--- config.mk ---
export PLATFORM = asap7
export DESIGN_NAME = i2s_tx_serializer
export DESIGN_NICKNAME = d
export VERILOG_FILES = /design/src/rtl/i2s_pkg.sv /design/src/rtl/i2s_sck_gen.sv /design/src/rtl/i2s_tx_serializer.sv
export SDC_FILE = /design/constraint.sdc
export NUM_CORES = 1
export LEC_CHECK = 0
export ABC_AREA = 1
export BUFFER_PORTS_ARGS = -buffer_cell BUFx2_ASAP7_75t_R
export CAP_MARGIN = 10
export CORE_MARGIN = 1.5
export CORE_UTILIZATION = 29
export CORNER = BC
export CTS_CLUSTER_DIAMETER = 20
export CTS_CLUSTER_SIZE = 40
export DETAILED_ROUTE_END_ITERATION = 7
export HOLD_SLACK_MARGIN = 2.0
export MAX_ROUTING_LAYER = M5
export PLACE_DENSITY = 0.48
export SKIP_CTS_REPAIR_TIMING = 1
export SLEW_MARGIN = 20
export SYNTH_ARGS = -nofsm -noshare
export SYNTH_HDL_FRONTEND = slang
export SYNTH_SLANG_ARGS = --single-unit
--- constraint.sdc ---
# times in ps, capacitances in fF
create_clock -name clk -period 326 [get_ports clk]
set_input_delay 81.5 -clock clk [delete_from_list [all_inputs] [get_ports clk]]
set_output_delay 81.5 -clock clk [all_outputs]
set_load 0.5 [all_outputs]
--- src/rtl/i2s_pkg.sv ---
// Shared types and constants for the I2S transmit path.
package i2s_pkg;

  typedef enum logic {
    IDLE,
    RUN
  } tx_state_t;

  localparam int unsigned DATA_W_DEF = 16;
  localparam int unsigned DIV_W_DEF  = 8;

  localparam logic WS_LEFT  = 1'b0;
  localparam logic WS_RIGHT = 1'b1;

  // WS leads the data by one bit: it shows the channel of the following bit.
  function automatic logic ws_for_bit(input int unsigned b, input int unsigned dw);
    return ((b >= dw - 1) && (b <= 2 * dw - 2)) ? WS_RIGHT : WS_LEFT;
  endfunction

endpackage

--- src/rtl/i2s_sck_gen.sv ---
// SCK generator: half-period counter against a latched divider, registered sck
// and single-cycle rise/fall strobes marking the cycle in which sck toggles.
module i2s_sck_gen
  import i2s_pkg::*;
#(
  parameter int unsigned DIV_W = DIV_W_DEF
) (
  input  logic             clk,
  input  logic             reset,
  input  logic             run,
  input  logic             start,
  input  logic             load_div,
  input  logic [DIV_W-1:0] div,
  output logic             sck,
  output logic             rise_stb,
  output logic             fall_stb
);

  logic [DIV_W-1:0] cnt_q, cnt_d;
  logic [DIV_W-1:0] div_lat_q, div_lat_d;
  logic             sck_q, sck_d;
  logic             tc;

  always_comb begin
    tc        = run && !start && (cnt_q == div_lat_q);
    cnt_d     = cnt_q;
    sck_d     = sck_q;
    div_lat_d = div_lat_q;
    if (start || !run) begin
      cnt_d = '0;
      sck_d = 1'b0;
    end else if (tc) begin
      cnt_d = '0;
      sck_d = ~sck_q;
    end else begin
      cnt_d = cnt_q + DIV_W'(1);
    end
    if (load_div) div_lat_d = div;
    rise_stb = tc && !sck_q;
    fall_stb = tc && sck_q;
  end

  always_ff @(posedge clk or negedge reset) begin
    if (!reset) begin
      cnt_q     <= '0;
      div_lat_q <= '0;
      sck_q     <= 1'b0;
    end else begin
      cnt_q     <= cnt_d;
      div_lat_q <= div_lat_d;
      sck_q     <= sck_d;
    end
  end

  assign sck = sck_q;

endmodule

--- src/rtl/i2s_tx_serializer.sv ---
// Master-mode I2S transmitter with a one-deep sample buffer.
// I2S_TX_UNDERRUN_REPEAT_EN: an underrun frame repeats the last loaded pair instead of zeros.
module i2s_tx_serializer
  import i2s_pkg::*;
#(
  parameter int unsigned DATA_W = DATA_W_DEF,
  parameter int unsigned DIV_W  = DIV_W_DEF
) (
  input  logic              clk,
  input  logic              reset,
  input  logic [DIV_W-1:0]  div,
  input  logic              enable,
  input  logic              s_valid,
  output logic              s_ready,
  input  logic [DATA_W-1:0] s_left,
  input  logic [DATA_W-1:0] s_right,
  output logic              sck,
  output logic              ws,
  output logic              sd,
  output logic              underrun
);

  localparam int unsigned FW = 2 * DATA_W;
  localparam int unsigned BW = $clog2(FW);
  localparam logic [BW-1:0] B_LAST = BW'(FW - 1);

  tx_state_t        state_q, state_d;
  logic [FW-1:0]    buf_q, buf_d;
  logic             full_q, full_d;
  logic [FW-1:0]    sh_q, sh_d;
  logic [BW-1:0]    b_q, b_d;
  logic             fin_q, fin_d;
  logic             sd_q, sd_d;
  logic             ws_q, ws_d;
  logic             und_q, und_d;
`ifdef I2S_TX_UNDERRUN_REPEAT_EN
  logic [FW-1:0]    last_q, last_d;
`endif

  logic          rise_stb, fall_stb;
  logic          xfer, start, wrap, load;
  logic [FW-1:0] load_word;

  i2s_sck_gen #(.DIV_W(DIV_W)) u_sck_gen (
    .clk      (clk),
    .reset    (reset),
    .run      (state_q == RUN),
    .start    (start),
    .load_div (load),
    .div      (div),
    .sck      (sck),
    .rise_stb (rise_stb),
    .fall_stb (fall_stb)
  );

  always_comb begin
    xfer  = s_valid && !full_q;
    start = (state_q == IDLE) && enable;
    // fin_q is armed at the rising edge of the last bit so the falling edge knows the frame ends.
    wrap  = fall_stb && fin_q;
    load  = start || (wrap && enable);
`ifdef I2S_TX_UNDERRUN_REPEAT_EN
    load_word = full_q ? buf_q : last_q;
    last_d    = last_q;
`else
    load_word = full_q ? buf_q : '0;
`endif
    state_d = state_q;
    buf_d   = buf_q;
    full_d  = full_q;
    sh_d    = sh_q;
    b_d     = b_q;
    fin_d   = fin_q;
    sd_d    = sd_q;
    ws_d    = ws_q;
    und_d   = 1'b0;

    if (rise_stb && (b_q == B_LAST)) fin_d = 1'b1;
    if (fall_stb) fin_d = 1'b0;

    if (state_q == IDLE) begin
      sd_d = 1'b0;
      ws_d = WS_LEFT;
      if (enable) state_d = RUN;
    end else if (wrap && !enable) begin
      state_d = IDLE;
      sd_d    = 1'b0;
      ws_d    = WS_LEFT;
    end else if (fall_stb && !wrap) begin
      b_d  = b_q + BW'(1);
      sd_d = sh_q[FW-1];
      sh_d = {sh_q[FW-2:0], 1'b0};
      ws_d = ws_for_bit(32'(b_q) + 32'd1, DATA_W);
    end

    if (load) begin
      sd_d   = load_word[FW-1];
      sh_d   = {load_word[FW-2:0], 1'b0};
      b_d    = '0;
      fin_d  = 1'b0;
      ws_d   = WS_LEFT;
      und_d  = !full_q;
      full_d = 1'b0;
`ifdef I2S_TX_UNDERRUN_REPEAT_EN
      if (full_q) last_d = buf_q;
`endif
    end

    // A transfer can only land in an empty buffer, so it never collides with the load's read.
    if (xfer) begin
      buf_d  = {s_left, s_right};
      full_d = 1'b1;
    end
  end

  always_ff @(posedge clk or negedge reset) begin
    if (!reset) begin
      state_q <= IDLE;
      buf_q   <= '0;
      full_q  <= 1'b0;
      sh_q    <= '0;
      b_q     <= '0;
      fin_q   <= 1'b0;
      sd_q    <= 1'b0;
      ws_q    <= WS_LEFT;
      und_q   <= 1'b0;
`ifdef I2S_TX_UNDERRUN_REPEAT_EN
      last_q  <= '0;
`endif
    end else begin
      state_q <= state_d;
      buf_q   <= buf_d;
      full_q  <= full_d;
      sh_q    <= sh_d;
      b_q     <= b_d;
      fin_q   <= fin_d;
      sd_q    <= sd_d;
      ws_q    <= ws_d;
      und_q   <= und_d;
`ifdef I2S_TX_UNDERRUN_REPEAT_EN
      last_q  <= last_d;
`endif
    end
  end

  assign s_ready  = !full_q;
  assign sd       = sd_q;
  assign ws       = ws_q;
  assign underrun = und_q;

endmodule
--- asap7_excerpts/config.mk ---
# Some lines of asap7/config.mk
# The design's config.mk overrides what is set with ?=.
export DONT_USE_CELLS          = *x1p*_ASAP7* *xp*_ASAP7*
export DONT_USE_CELLS          += SDF* ICG*
export IO_PLACER_H             ?= M4
export IO_PLACER_V             ?= M5
export MIN_ROUTING_LAYER       ?= M2
export MIN_CLK_ROUTING_LAYER   ?= M4
export MAX_ROUTING_LAYER       ?= M7
--- asap7_excerpts/tech.lef ---
# Some lines of asap7/lef/asap7_tech_1x_201209.lef
LAYER M2
  TYPE ROUTING ;
  DIRECTION HORIZONTAL ;
  WIDTH 0.018 ;
  PITCH 0.045 0.036 ;
END M2
LAYER M3
  TYPE ROUTING ;
  DIRECTION VERTICAL ;
  PITCH 0.036 ;
  WIDTH 0.018 ;
END M3
LAYER M4
  TYPE ROUTING ;
  DIRECTION HORIZONTAL ;
  PITCH 0.048 ;
  WIDTH 0.024 ;
END M4
LAYER M5
  TYPE ROUTING ;
  DIRECTION VERTICAL ;
  PITCH 0.048 ;
  WIDTH 0.024 ;
END M5
LAYER M6
  TYPE ROUTING ;
  DIRECTION HORIZONTAL ;
  PITCH 0.064 ;
  WIDTH 0.032 ;
END M6
LAYER M7
  TYPE ROUTING ;
  DIRECTION VERTICAL ;
  PITCH 0.064 ;
  WIDTH 0.032 ;
  TYPE ROUTING ;
  DIRECTION VERTICAL ;
END M7
# Some lines of asap7/lef/asap7sc7p5t_28_R_1x_220121a.lef
SITE asap7sc7p5t
  CLASS CORE ;
  SIZE 0.054 BY 0.270 ;
END asap7sc7p5t
--- asap7_excerpts/setRC.tcl ---
# Some lines of asap7/setRC.tcl
# kohm/um and fF/um, for estimates until the routed wires are extracted.
set_layer_rc -layer M2 -resistance 4.62311E-02 -capacitance 1.84542E-01
set_layer_rc -layer M3 -resistance 3.63251E-02 -capacitance 1.53955E-01
set_layer_rc -layer M4 -resistance 2.03083E-02 -capacitance 1.89434E-01
set_layer_rc -layer M5 -resistance 1.93005E-02 -capacitance 1.71593E-01
set_layer_rc -layer M6 -resistance 1.18619E-02 -capacitance 1.76146E-01
set_layer_rc -layer M7 -resistance 1.25311E-02 -capacitance 1.47030E-01
set_wire_rc -signal -resistance 3.23151E-02 -capacitance 1.73323E-01
set_wire_rc -clock -resistance 5.13971E-02 -capacitance 1.44549E-01
--- asap7_excerpts/cells.lib ---
/* Excerpt of the cell library that the flow read, with its values unchanged. It holds, for a
   selection of cell families, the type with the most total area after synthesis of run 1. It also
   covers part of the worst setup path after layout of run 1. Some of that path's arcs have their
   delay table, in full. Further tables are examples, with their first few index points only. All
   files have the units and conditions of the first. Other cells, attributes and tables are omitted.
   */
/* asap7/lib/NLDM/asap7sc7p5t_AO_RVT_FF_nldm_211120.lib.gz */
library (asap7sc7p5t_AO_RVT_FF_nldm_211120) {
  delay_model : table_lookup;
  capacitive_load_unit (1,ff);
  leakage_power_unit : "1pW";
  time_unit : "1ps";
  voltage_unit : "1V";
  input_threshold_pct_fall : 50;
  input_threshold_pct_rise : 50;
  nom_temperature : 0;
  nom_voltage : 0.77;
  output_threshold_pct_fall : 50;
  output_threshold_pct_rise : 50;
  slew_lower_threshold_pct_fall : 10;
  slew_lower_threshold_pct_rise : 10;
  slew_upper_threshold_pct_fall : 90;
  slew_upper_threshold_pct_rise : 90;
  operating_conditions (PVT_0P77V_0C) {
    process : 1;
    temperature : 0;
    voltage : 0.77;
  }
  cell (AO21x1_ASAP7_75t_R) {
    area : 0.08748;
    leakage_power () {
      value : 82.0151;
    }
    pin (Y) {
      direction : output;
      function : "(A1 * A2) + (B)";
    }
    pin (A1) {
      direction : input;
      capacitance : 0.620008;
    }
    pin (A2) {
      direction : input;
      capacitance : 0.634173;
    }
    pin (B) {
      direction : input;
      capacitance : 0.634463;
    }
  }
}
/* asap7/lib/NLDM/asap7sc7p5t_INVBUF_RVT_FF_nldm_220122.lib.gz */
library (asap7sc7p5t_INVBUF_RVT_FF_nldm_211120) {
  lu_table_template (delay_template_7x7_x1) {
    variable_1 : input_net_transition;
    variable_2 : total_output_net_capacitance;
  }
  cell (BUFx3_ASAP7_75t_R) {
    area : 0.08748;
    pin (Y) {
      direction : output;
      function : "A";
      timing () {
        related_pin : "A";
        timing_sense : positive_unate;
        timing_type : combinational;
        cell_fall (delay_template_7x7_x1) {
          index_1 ("5, 10, 20, 40, 80, 160, 320");
          index_2 ("1.44, 2.88, 5.76, 11.52, 23.04, 46.08, 92.16");
          values ( \
            "12.1753, 13.7857, 16.5021, 21.2998, 30.376, 48.2728, 83.9723", \
            "13.7892, 15.4008, 18.1104, 22.91, 31.9999, 49.9048, 85.5989", \
            "16.8735, 18.4813, 21.196, 26.0084, 35.091, 52.977, 88.6855", \
            "21.4569, 23.1935, 26.0286, 30.9357, 40.0614, 57.9568, 93.6266", \
            "27.9178, 29.7985, 32.795, 37.8172, 47.0131, 64.9496, 100.498", \
            "36.7644, 38.8452, 42.1467, 47.4446, 56.6964, 74.5096, 110.114", \
            "49.6091, 51.953, 55.6697, 61.3955, 71.0156, 88.8578, 124.479" \
          );
        }
      }
    }
    pin (A) {
      direction : input;
      capacitance : 0.693513;
    }
  }
}
/* asap7/lib/NLDM/asap7sc7p5t_OA_RVT_FF_nldm_211120.lib.gz */
library (asap7sc7p5t_OA_RVT_FF_nldm_211120) {
  cell (OAI21x1_ASAP7_75t_R) {
    area : 0.11664;
    leakage_power () {
      value : 91.5746;
    }
    pin (Y) {
      direction : output;
      function : "(!A1 * !A2) + (!B)";
    }
    pin (A1) {
      direction : input;
      capacitance : 1.23921;
    }
    pin (A2) {
      direction : input;
      capacitance : 1.07892;
    }
    pin (B) {
      direction : input;
      capacitance : 1.37889;
    }
  }
}
/* asap7/lib/NLDM/asap7sc7p5t_SIMPLE_RVT_FF_nldm_211120.lib.gz */
library (asap7sc7p5t_SIMPLE_RVT_FF_nldm_250407) {
  lu_table_template (delay_template_7x7) {
    variable_1 : input_net_transition;
    variable_2 : total_output_net_capacitance;
  }
  cell (NOR2x1_ASAP7_75t_R) {
    area : 0.08748;
    cell_leakage_power : 45.8729;
    leakage_power () {
      value : 45.8729;
    }
    pin (Y) {
      direction : output;
      function : "(!A * !B)";
    }
    pin (A) {
      direction : input;
      capacitance : 1.08944;
    }
    pin (B) {
      direction : input;
      capacitance : 1.10419;
    }
  }
  cell (XOR2x2_ASAP7_75t_R) {
    area : 0.16038;
    pin (Y) {
      direction : output;
      function : "(A * !B) + (!A * B)";
      timing () {
        related_pin : "B";
        timing_sense : non_unate;
        timing_type : combinational;
        cell_rise (delay_template_7x7) {
          index_1 ("5, 10, 20, 40, 80, 160, 320");
          index_2 ("1.44, 2.88, 5.76, 11.52, 23.04, 46.08, 92.16");
          values ( \
            "23.7563, 26.3745, 30.8549, 38.8895, 54.2573, 84.6917, 145.422", \
            "25.3921, 28.0178, 32.4869, 40.5247, 55.8974, 86.3347, 147.082", \
            "28.3523, 30.9757, 35.4471, 43.4804, 58.8523, 89.293, 150.045", \
            "32.7811, 35.3928, 39.8584, 47.8967, 63.2699, 93.7107, 154.458", \
            "39.2371, 41.8523, 46.3264, 54.3679, 69.7531, 100.177, 160.907", \
            "48.7828, 51.403, 55.8866, 63.9474, 79.327, 109.777, 170.522", \
            "63.5591, 66.2051, 70.6985, 78.7952, 94.2042, 124.651, 185.44" \
          );
        }
      }
    }
    pin (A) {
      direction : input;
      capacitance : 0.995826;
    }
    pin (B) {
      direction : input;
      capacitance : 1.08174;
    }
  }
}
/* asap7/lib/NLDM/asap7sc7p5t_SEQ_RVT_FF_nldm_220123.lib */
library (asap7sc7p5t_SEQ_RVT_FF_nldm_220123) {
  power_lut_template (passive_power_template_7x1) {
    variable_1 : input_transition_time;
  }
  cell (DFFASRHQNx1_ASAP7_75t_R) {
    area : 0.37908;
    leakage_power () {
      value : 190.671;
    }
    pin (QN) {
      direction : output;
      function : "IQN";
    }
    pin (CLK) {
      direction : input;
      capacitance : 0.503152;
      internal_power () {
        when : "(!D * !RESETN * !SETN * !QN)";
        rise_power (passive_power_template_7x1) {
          index_1 ("5, 10");
          values ( \
            "0.3345, 0.32966" \
          );
        }
      }
    }
    pin (D) {
      direction : input;
      capacitance : 0.623429;
    }
    pin (RESETN) {
      direction : input;
      capacitance : 0.802909;
    }
    pin (SETN) {
      direction : input;
      capacitance : 1.16446;
    }
    ff (IQN,IQNN) {
      clear : "!SETN";
      clocked_on : "CLK";
      next_state : "!D";
      preset : "!RESETN";
    }
  }
}
Use of the excerpt's cells after synthesis of run 1
{"lib_cell": "DFFASRHQNx1", "count": 91, "area_um2": 34.496}
{"lib_cell": "NOR2x1", "count": 90, "area_um2": 7.873}
{"lib_cell": "OAI21x1", "count": 37, "area_um2": 4.316}
{"lib_cell": "AO21x1", "count": 49, "area_um2": 4.287}
{"lib_cell": "XOR2x2", "count": 10, "area_um2": 1.604}
{"lib_cell": "BUFx3", "count": 7, "area_um2": 0.612}
{"lib_cell": "types not in the excerpt (21)", "count": 222, "area_um2": 21.374}
{"lib_cell": "total", "count": 506, "area_um2": 74.562}

Worst setup path after layout of run 1, arc by arc
With extracted wires. A load is pins plus wire; the timer also models wire resistance, so a delay can differ from the table's value at that load.
{"block": "layout_launch", "path_kind": "reg2reg", "launch_clk_at_ps": 47.8}
{"lib_cell": "DFFASRHQNx1", "arc": "CLK->QN", "edge_in_out": "rise->rise", "wire_delay_in_ps": 0.0, "input_slew_ps": 19.3, "load_fF": 6.21, "arc_delay_ps": 61.1}
{"lib_cell": "XOR2x2", "arc": "B->Y", "edge_in_out": "rise->rise", "wire_delay_in_ps": 0.5, "input_slew_ps": 47.5, "load_fF": 1.16, "arc_delay_ps": 33.5}
{"lib_cell": "NOR2x1", "arc": "A->Y", "edge_in_out": "rise->fall", "wire_delay_in_ps": 0.1, "input_slew_ps": 8.7, "load_fF": 2.31, "arc_delay_ps": 11.9}
{"lib_cell": "NAND2x2", "arc": "B->Y", "edge_in_out": "fall->rise", "wire_delay_in_ps": 0.2, "input_slew_ps": 16.1, "load_fF": 4.36, "arc_delay_ps": 13.7}
{"lib_cell": "NOR3x2", "arc": "A->Y", "edge_in_out": "rise->fall", "wire_delay_in_ps": 0.7, "input_slew_ps": 19.9, "load_fF": 4.33, "arc_delay_ps": 14.7}
{"lib_cell": "NAND3x2", "arc": "A->Y", "edge_in_out": "fall->rise", "wire_delay_in_ps": 0.3, "input_slew_ps": 26.2, "load_fF": 11.03, "arc_delay_ps": 27.3}
{"lib_cell": "OAI21x1", "arc": "B->Y", "edge_in_out": "rise->fall", "wire_delay_in_ps": 1.2, "input_slew_ps": 48.1, "load_fF": 11.28, "arc_delay_ps": 39.9}
{"lib_cell": "BUFx3", "arc": "A->Y", "edge_in_out": "fall->fall", "wire_delay_in_ps": 1.3, "input_slew_ps": 61.8, "load_fF": 15.61, "arc_delay_ps": 36.4}
{"lib_cell": "OR2x2", "arc": "B->Y", "edge_in_out": "fall->fall", "wire_delay_in_ps": 3.7, "input_slew_ps": 34.4, "load_fF": 1.13, "arc_delay_ps": 23.5}
{"lib_cell": "NAND2x1", "arc": "A->Y", "edge_in_out": "fall->rise", "wire_delay_in_ps": 0.1, "input_slew_ps": 7.9, "load_fF": 0.82, "arc_delay_ps": 9.0}
{"block": "layout_path_end", "arrival_ps": 326.8, "required_time_ps": 361.1, "slack_ps": 34.3}

==> flow_summary_export.csv, run 1 <==
group,metric,value,unit
clocking,clk_latency,49,ps
routing,routed_via_density,5.80,
critical_path,crit_buf_inv,1,
critical_path,critPathKind,"reg2reg",
timing,timing.final.ws_setup,34.3,ps
die,chipWidth,19.0,um
clocking,cts.sinks,91,
critical_path,cp.arrival,327,ps
critical_path,cp-start-kind,"register",
critical_path,worstReg2RegEnd,"sh_q[23]$_DFFE_PN0P_",
timing,period_needed,292,ps
layout,layout.nets,685,
pwr,power.share.clock,21.7,%
timing,fin_tns_setup,0,ps
critical_path,end_kind,"register",
worst_hold_path,holdCritPathClass,"reg2reg",
timing,relSlewSlack,64.8,%
pwr,swShare,33.1,%
critical_path,worstPathCellList,"XOR2x2 > NOR2x1 > NAND2x2 > NOR3x2 > NAND3x2 > OAI21x1 > BUFx3 > OR2x2 > NAND2x1",
yosys,synth-seq-cells,91,
clocking,numCtsBuffers,9,
layout,n_antenna_cell,0,
pwr,comb_power_share,32.5,%
critical_path,worst-r2r-setup-slack,34,ps
place,dp.cells,746,
clocking,clock_path_buffers,2,
critical_path,crit-reg2reg-launch,"u_sck_gen.cnt_q[0]$_DFF_PN0_",
global_route,grt_overflow_total,0,
timing,hold_violations,0,
pwr,leakage,45.8,nW
die,core,250,sq um
worst_hold_path,worstHoldEndpoint,"b_q[3]$_DFFE_PN0P_",
routing,ant_nets,0,
timing,rsz0062_at_grt,"false",
critical_path,path_max_fanout,13,
timing,final.period_utilization,89.5,%
yosys,yosysWarnings,1,
pwr,ir_drop,4.55,mV
place,dpl.hpwl,933,um
pwr,power_frac_seq,45.8,%
yosys,ys.flop_type,"DFFASRHQNx1",
clocking,cts.clk_slew.worst_paths,20,ps
critical_path,crit_family,"simple AND/OR/NAND/NOR gates",
yosys,ys_types,27,
timing,tightest_slew,113,ps
pwr,powerDensity,14000,mW/mm^2
critical_path,critPathRequiredTime,361,ps
routing,dr.pass1.iters,3,
pwr,p_switching,399,uW
clocking,htreeDepth,3,
routing,drc,0,
routing,vias,4414,
global_route,track_usage,5.90,%
die,start_util,29.8,%
pwr,p_int,806,uW
critical_path,cp_slowest_cell,"DFFASRHQNx1",
yosys,syn_avg_cell_area,0.147,sq um
global_route,grt_max_degree,39,
routing,routed_wl,1.29,mm
place,gp_congestion,0.577,
outcome,status,"complete, no violations",
die,die_area,362,sq um
layout,final_cells,761,
timing,fin_skew,3.37,ps
yosys,synth_async_sr_flop_share,100,%
layout,drive_gt1_share,24.3,%
worst_hold_path,hold_depth,1,
yosys,yosysSeqAreaShare,46.3,%
place,preCtsSetupSlack,40.3,ps
routing,avgRoutedWirePerCell,1.69,um
die,io_pins,49,
layout,final_cell_mix,"91 x DFFASRHQNx1, 91 x TIEHIx1, 90 x NOR2x1",
clocking,cts_tree,"done",
timing,setup_violations,0,
global_route,grt_first_pass_wirelength,2.16,mm
global_route,grt_pass1_vias,4521,
timing,fmax,3430,MHz
critical_path,slowest_delay,61,ps
die,num_rows,58,
clocking,ctsRootBufferMaster,"BUFx4",
place,port_buffers,48,
timing,finalMaxSlewViolations,0,
critical_path,r2r_cells,9,
routing,drt_iter0_markers,60,
job,cap_violations,0,
yosys,synth_area,74.6,sq um
layout,syn_to_final_growth,15.4,%
yosys,syn_inst,506,
die,dieHeight,19.0,um
worst_hold_path,min-delay-start,"b_q[3]$_DFFE_PN0P_",
==> registers in the layout, indices dropped and copies added, names as in the netlist <==
register and cells:
b_q 5, buf_q 32, fin_q 1, full_q 1
sd 1, sh_q 31, state_q 1, u_sck_gen.cnt_q 8
u_sck_gen.div_lat_q 8, u_sck_gen.sck 1, underrun 1, ws 1
==> layer usage <==
| layer | wire length, um | share of wire [%] | vias up | track usage [%] |
|---|---|---|---|---|
| M7 | 0 | 0 | - | - |
| M6 | 0 | 0 | 0 | - |
| M5 | 58 | 4.5 | 0 | 1.85 |
| M4 | 49 | 3.8 | 40 | 1.14 |
| M3 | 600 | 47 | 108 | 8.49 |
| M2 | 581 | 45 | 2497 | 10.8 |
| M1 | - | - | 1769 | - |
==> power groups by stage <==
stage	Clock [mW]	Combinational [mW]	Sequential, mW
final	0.261	0.392	0.552
after global routing	0.279	0.413	0.559
after CTS	0.268	0.395	0.554
after detailed placement	0	0.394	0.564
after global placement	0	0.393	0.564
after floorplan	0	0.353	0.553
==> kinds of logic (layout without fill, tap and decap cells) <==
logic type	Yosys count	in the layout	share of synthesized area, %
AOI/OAI and AO/OA	126	126	17.8
other	1	91	0.0587
buffers and inverters	61	110	5.20
DFF	91	91	46.3
and+or+nand+nor	209	209	26.6
xor gates and xnor gates	18	18	4.03
==> cell type report <==
| class | instances | area [sq um] |
|---|---|---|
| Tie cell | 91 | 3.98 |
| Sequential cell | 91 | 34.5 |
| Fill cell | 1242 | 164 |
| Tap cell | 116 | 3.38 |
| Multi-Input combinational cell | 353 | 36.1 |
| Clock buffer | 12 | 1.46 |
| Inverter | 35 | 1.53 |
| Clock inverter | 3 | 0.248 |
| Timing Repair Buffer | 60 | 4.78 |
==> metrics by stage <==
step | power, mW | instance area [sq um] | hold slack (ps) | util (%)
after global routing | 1.25 | 86.0 | 38.5 | 34.4
after detailed placement | 0.958 | 84.3 | 38.6 | 33.7
after global placement | 0.956 | 84.3 | 38.3 | 33.7
after CTS | 1.22 | 86.0 | 38.6 | 34.4
after floorplan | 0.906 | 78.5 | 37.0 | -
final | 1.21 | 86.0 | 38.2 | 34.4
==> how the worst max path moves through the flow <==
stage	start	to	slack, ps	cells past startpoint
after floorplan	u_sck_gen.cnt_q[0]$_DFF_PN0_	sh_q[11]$_DFFE_PN0P_	82	9
after global placement	u_sck_gen.cnt_q[0]$_DFF_PN0_	sh_q[2]$_DFFE_PN0P_	44	9
after detailed placement	u_sck_gen.cnt_q[0]$_DFF_PN0_	sh_q[22]$_DFFE_PN0P_	40	9
after CTS	u_sck_gen.cnt_q[0]$_DFF_PN0_	sh_q[22]$_DFFE_PN0P_	37	9
after global routing	u_sck_gen.cnt_q[0]$_DFF_PN0_	sh_q[22]$_DFFE_PN0P_	24	9
final	u_sck_gen.cnt_q[0]$_DFF_PN0_	sh_q[23]$_DFFE_PN0P_	34	9
==> Yosys cell counts (all sizes together) (2+ instances only) <==
library cell	count	share of area, %
NOR2	92	11
DFFASRHQN	91	46
AO21	49	5.7
OR2	48	5.6
NAND2	44	5.9
OAI21	37	5.8
INV	35	2.1
AOI21	33	5.2
BUF	26	3.1
AND3	11	1.3
XOR2	10	2.2
XNOR2	8	1.9
AND2	6	0.70
NAND3	6	1.6
OA21	4	0.55
AOI22	2	0.39
Power figures use the tool's default switching activity.
==> run 2: changes to the inputs <==
--- a/config.mk
+++ b/config.mk
@@ -9,14 +9,14 @@
 export BUFFER_PORTS_ARGS = -buffer_cell BUFx2_ASAP7_75t_R
 export CAP_MARGIN = 10
 export CORE_MARGIN = 1.5
-export CORE_UTILIZATION = 29
+export CORE_UTILIZATION = 45
 export CORNER = BC
 export CTS_CLUSTER_DIAMETER = 20
 export CTS_CLUSTER_SIZE = 40
 export DETAILED_ROUTE_END_ITERATION = 7
 export HOLD_SLACK_MARGIN = 2.0
 export MAX_ROUTING_LAYER = M5
-export PLACE_DENSITY = 0.48
+export PLACE_DENSITY = 0.66
 export SKIP_CTS_REPAIR_TIMING = 1
 export SLEW_MARGIN = 20
 export SYNTH_ARGS = -nofsm -noshare
==> run 2 against run 1 <==
Net effect: critical path depth grew 1; die area shrank 30%; hold slack lost 0.48 ps; clock power grew 11%; core utilization grew 18 points; setup slack gained 7.9 ps; combinational power is essentially flat; final area shrank 0.78%; global-route usage grew 1.8 points; critical path type unchanged; critical endpoint is now sh_q[8]$_DFFE_PN0P_; largest power group unchanged.
==> flow_summary_export.csv, run 2 (same netlist as run 1, synthesis figures left out) <==
group,metric,value,unit
die,io_pins,49,
clocking,numCtsBuffers,9,
layout,layout.nets,681,
pwr,swShare,32.0,%
pwr,comb_power_share,31.8,%
layout,top_register,"buf_q",
routing,routed-wl-m3,548,um
timing,tightest_slew,117,ps
layout,fin_area,85.4,sq um
place,dpl.hpwl,814,um
clocking,clk_latency,48,ps
timing,period_needed,284,ps
critical_path,end_kind,"register",
pwr,total_power,1.23,mW
critical_path,path_max_fanout,45,
routing,dr.pass1.iters,2,
clocking,cts_tree,"done",
die,die_area,252,sq um
layout,final_cell_mix,"91 x DFFASRHQNx1, 91 x TIEHIx1, 90 x NOR2x1",
outcome,status,"complete, no violations",
global_route,track_usage,7.73,%
routing,wl_m2,490,um
routing,routed_wl,1.16,mm
clocking,clock_path_buffers,2,
timing,timing.final.ws_setup,42.1,ps
layout,drive_gt1_share,24.0,%
clocking,cts.clk_slew.worst_paths,20,ps
pwr,leakage,45.8,nW
timing,relSlewSlack,63.4,%
routing,highest_layer,"M5",
global_route,grt_max_degree,75,
layout,syn_to_final_growth,14.5,%
timing,final.period_utilization,87.1,%
pwr,power_frac_seq,44.7,%
routing,avgRoutedWirePerCell,1.57,um
clocking,ctsRootBufferMaster,"BUFx4",
timing,fin_tns_setup,0,ps
job,cap_violations,0,
layout,final_cells,736,
global_route,grt_first_pass_wirelength,1.95,mm
timing,finalMaxSlewViolations,0,
routing,ant_nets,0,
pwr,ir_drop,3.90,mV
pwr,p_switching,395,uW
critical_path,cp-start-kind,"register",
die,num_rows,47,
layout,largest_reg_flops,32,
place,placed_area,83.3,sq um
clocking,htreeDepth,3,
timing,fmax,3520,MHz
die,core,163,sq um
routing,m4WireLength,57,um
routing,routed_via_density,6.03,
timing,rsz0062_at_grt,"false",
timing,hold_violations,0,
place,port_buffers,48,
pwr,p_int,838,uW
timing,fin_skew,2.90,ps
routing,drt_iter0_markers,48,
die,dieHeight,15.9,um
critical_path,critPathKind,"reg2reg",
routing,drc,0,
die,chipWidth,15.9,um
routing,vias,4436,
place,preCtsSetupSlack,55.0,ps
pwr,power.share.clock,23.5,%
worst_hold_path,holdCritPathClass,"in2async",
critical_path,critPathRequiredTime,361,ps
critical_path,cp.arrival,319,ps
place,dp.cells,720,
pwr,powerDensity,14400,mW/mm^2
global_route,grt_pass1_vias,4297,
layout,n_antenna_cell,0,
die,start_util,45.7,%
global_route,grt_overflow_total,0,
layout,largestRegisters,"buf_q x32, sh_q x31",
place,gp_congestion,0.555,
timing,setup_violations,0,
clocking,cts.sinks,91,
run 2: cell count changes in the layout (fill, tap and decap cells not counted):
cell,before,now
BUFx3,8,4
BUFx12,2,3
BUFx8,0,1
INVx4,2,1
run 2: area by class of cell:
cell class / instances / area, sq um
Clock inverter: 2 / 0.160
Tap cell: 94 / 2.74
Fill cell: 857 / 77.7
Timing Repair Buffer: 56 / 4.43
Multi-Input combinational cell: 353 / 36.1
Tie cell: 91 / 3.98
Inverter: 35 / 1.53
Clock buffer: 14 / 1.87
Sequential cell: 91 / 34.5
run 2: worst paths after layout:
path / start / endpoint / slack, ps / depth (start not counted)
max in group asynchronous: reset / buf_q[21]$_DFFE_PN0P_ / 210 / 2
min: reset / buf_q[10]$_DFFE_PN0P_ / 38 / 1
min reg2reg: b_q[3]$_DFFE_PN0P_ / b_q[3]$_DFFE_PN0P_ / 38 / 1
max: u_sck_gen.cnt_q[0]$_DFF_PN0_ / sh_q[8]$_DFFE_PN0P_ / 42 / 10
min in group clk: b_q[3]$_DFFE_PN0P_ / b_q[3]$_DFFE_PN0P_ / 38 / 1
max reg2reg: u_sck_gen.cnt_q[0]$_DFF_PN0_ / sh_q[8]$_DFFE_PN0P_ / 42 / 10
run 2: routing by layer:
layer / vias up / global-route usage (%)
M1: 1763 / -
M2: 2476 / 13.7
M3: 156 / 11.3
M4: 41 / 1.34
M5: 0 / 2.91
M6: 0 / -
M7: - / -
run 2: power groups by stage:
stage | logic (mW) | registers (mW) | clock network (mW)
floorplan | 0.353 | 0.553 | 0
global placement | 0.390 | 0.561 | 0
detailed placement | 0.393 | 0.562 | 0
CTS | 0.394 | 0.552 | 0.295
global route | 0.411 | 0.557 | 0.306
finish | 0.392 | 0.551 | 0.290
run 2: per-stage QoR:
stage,util [%],hold WS [ps]
after global routing,52.3,35.6
after floorplan,-,37.0
after CTS,52.3,36.7
after detailed placement,51.1,38.2
final,52.3,37.7
after global placement,51.1,37.9
run 2: critical path, stage by stage, from the launching register on:
cell and delay [ps]:
DFFASRHQNx1 61, XNOR2x1 23, NAND2x1 13, NOR2x1 12, NAND2x2 15, OAI21x1 26
NAND2x2 20, OAI21x1 13, BUFx6f 29, OR2x2 30, NAND2x1 9
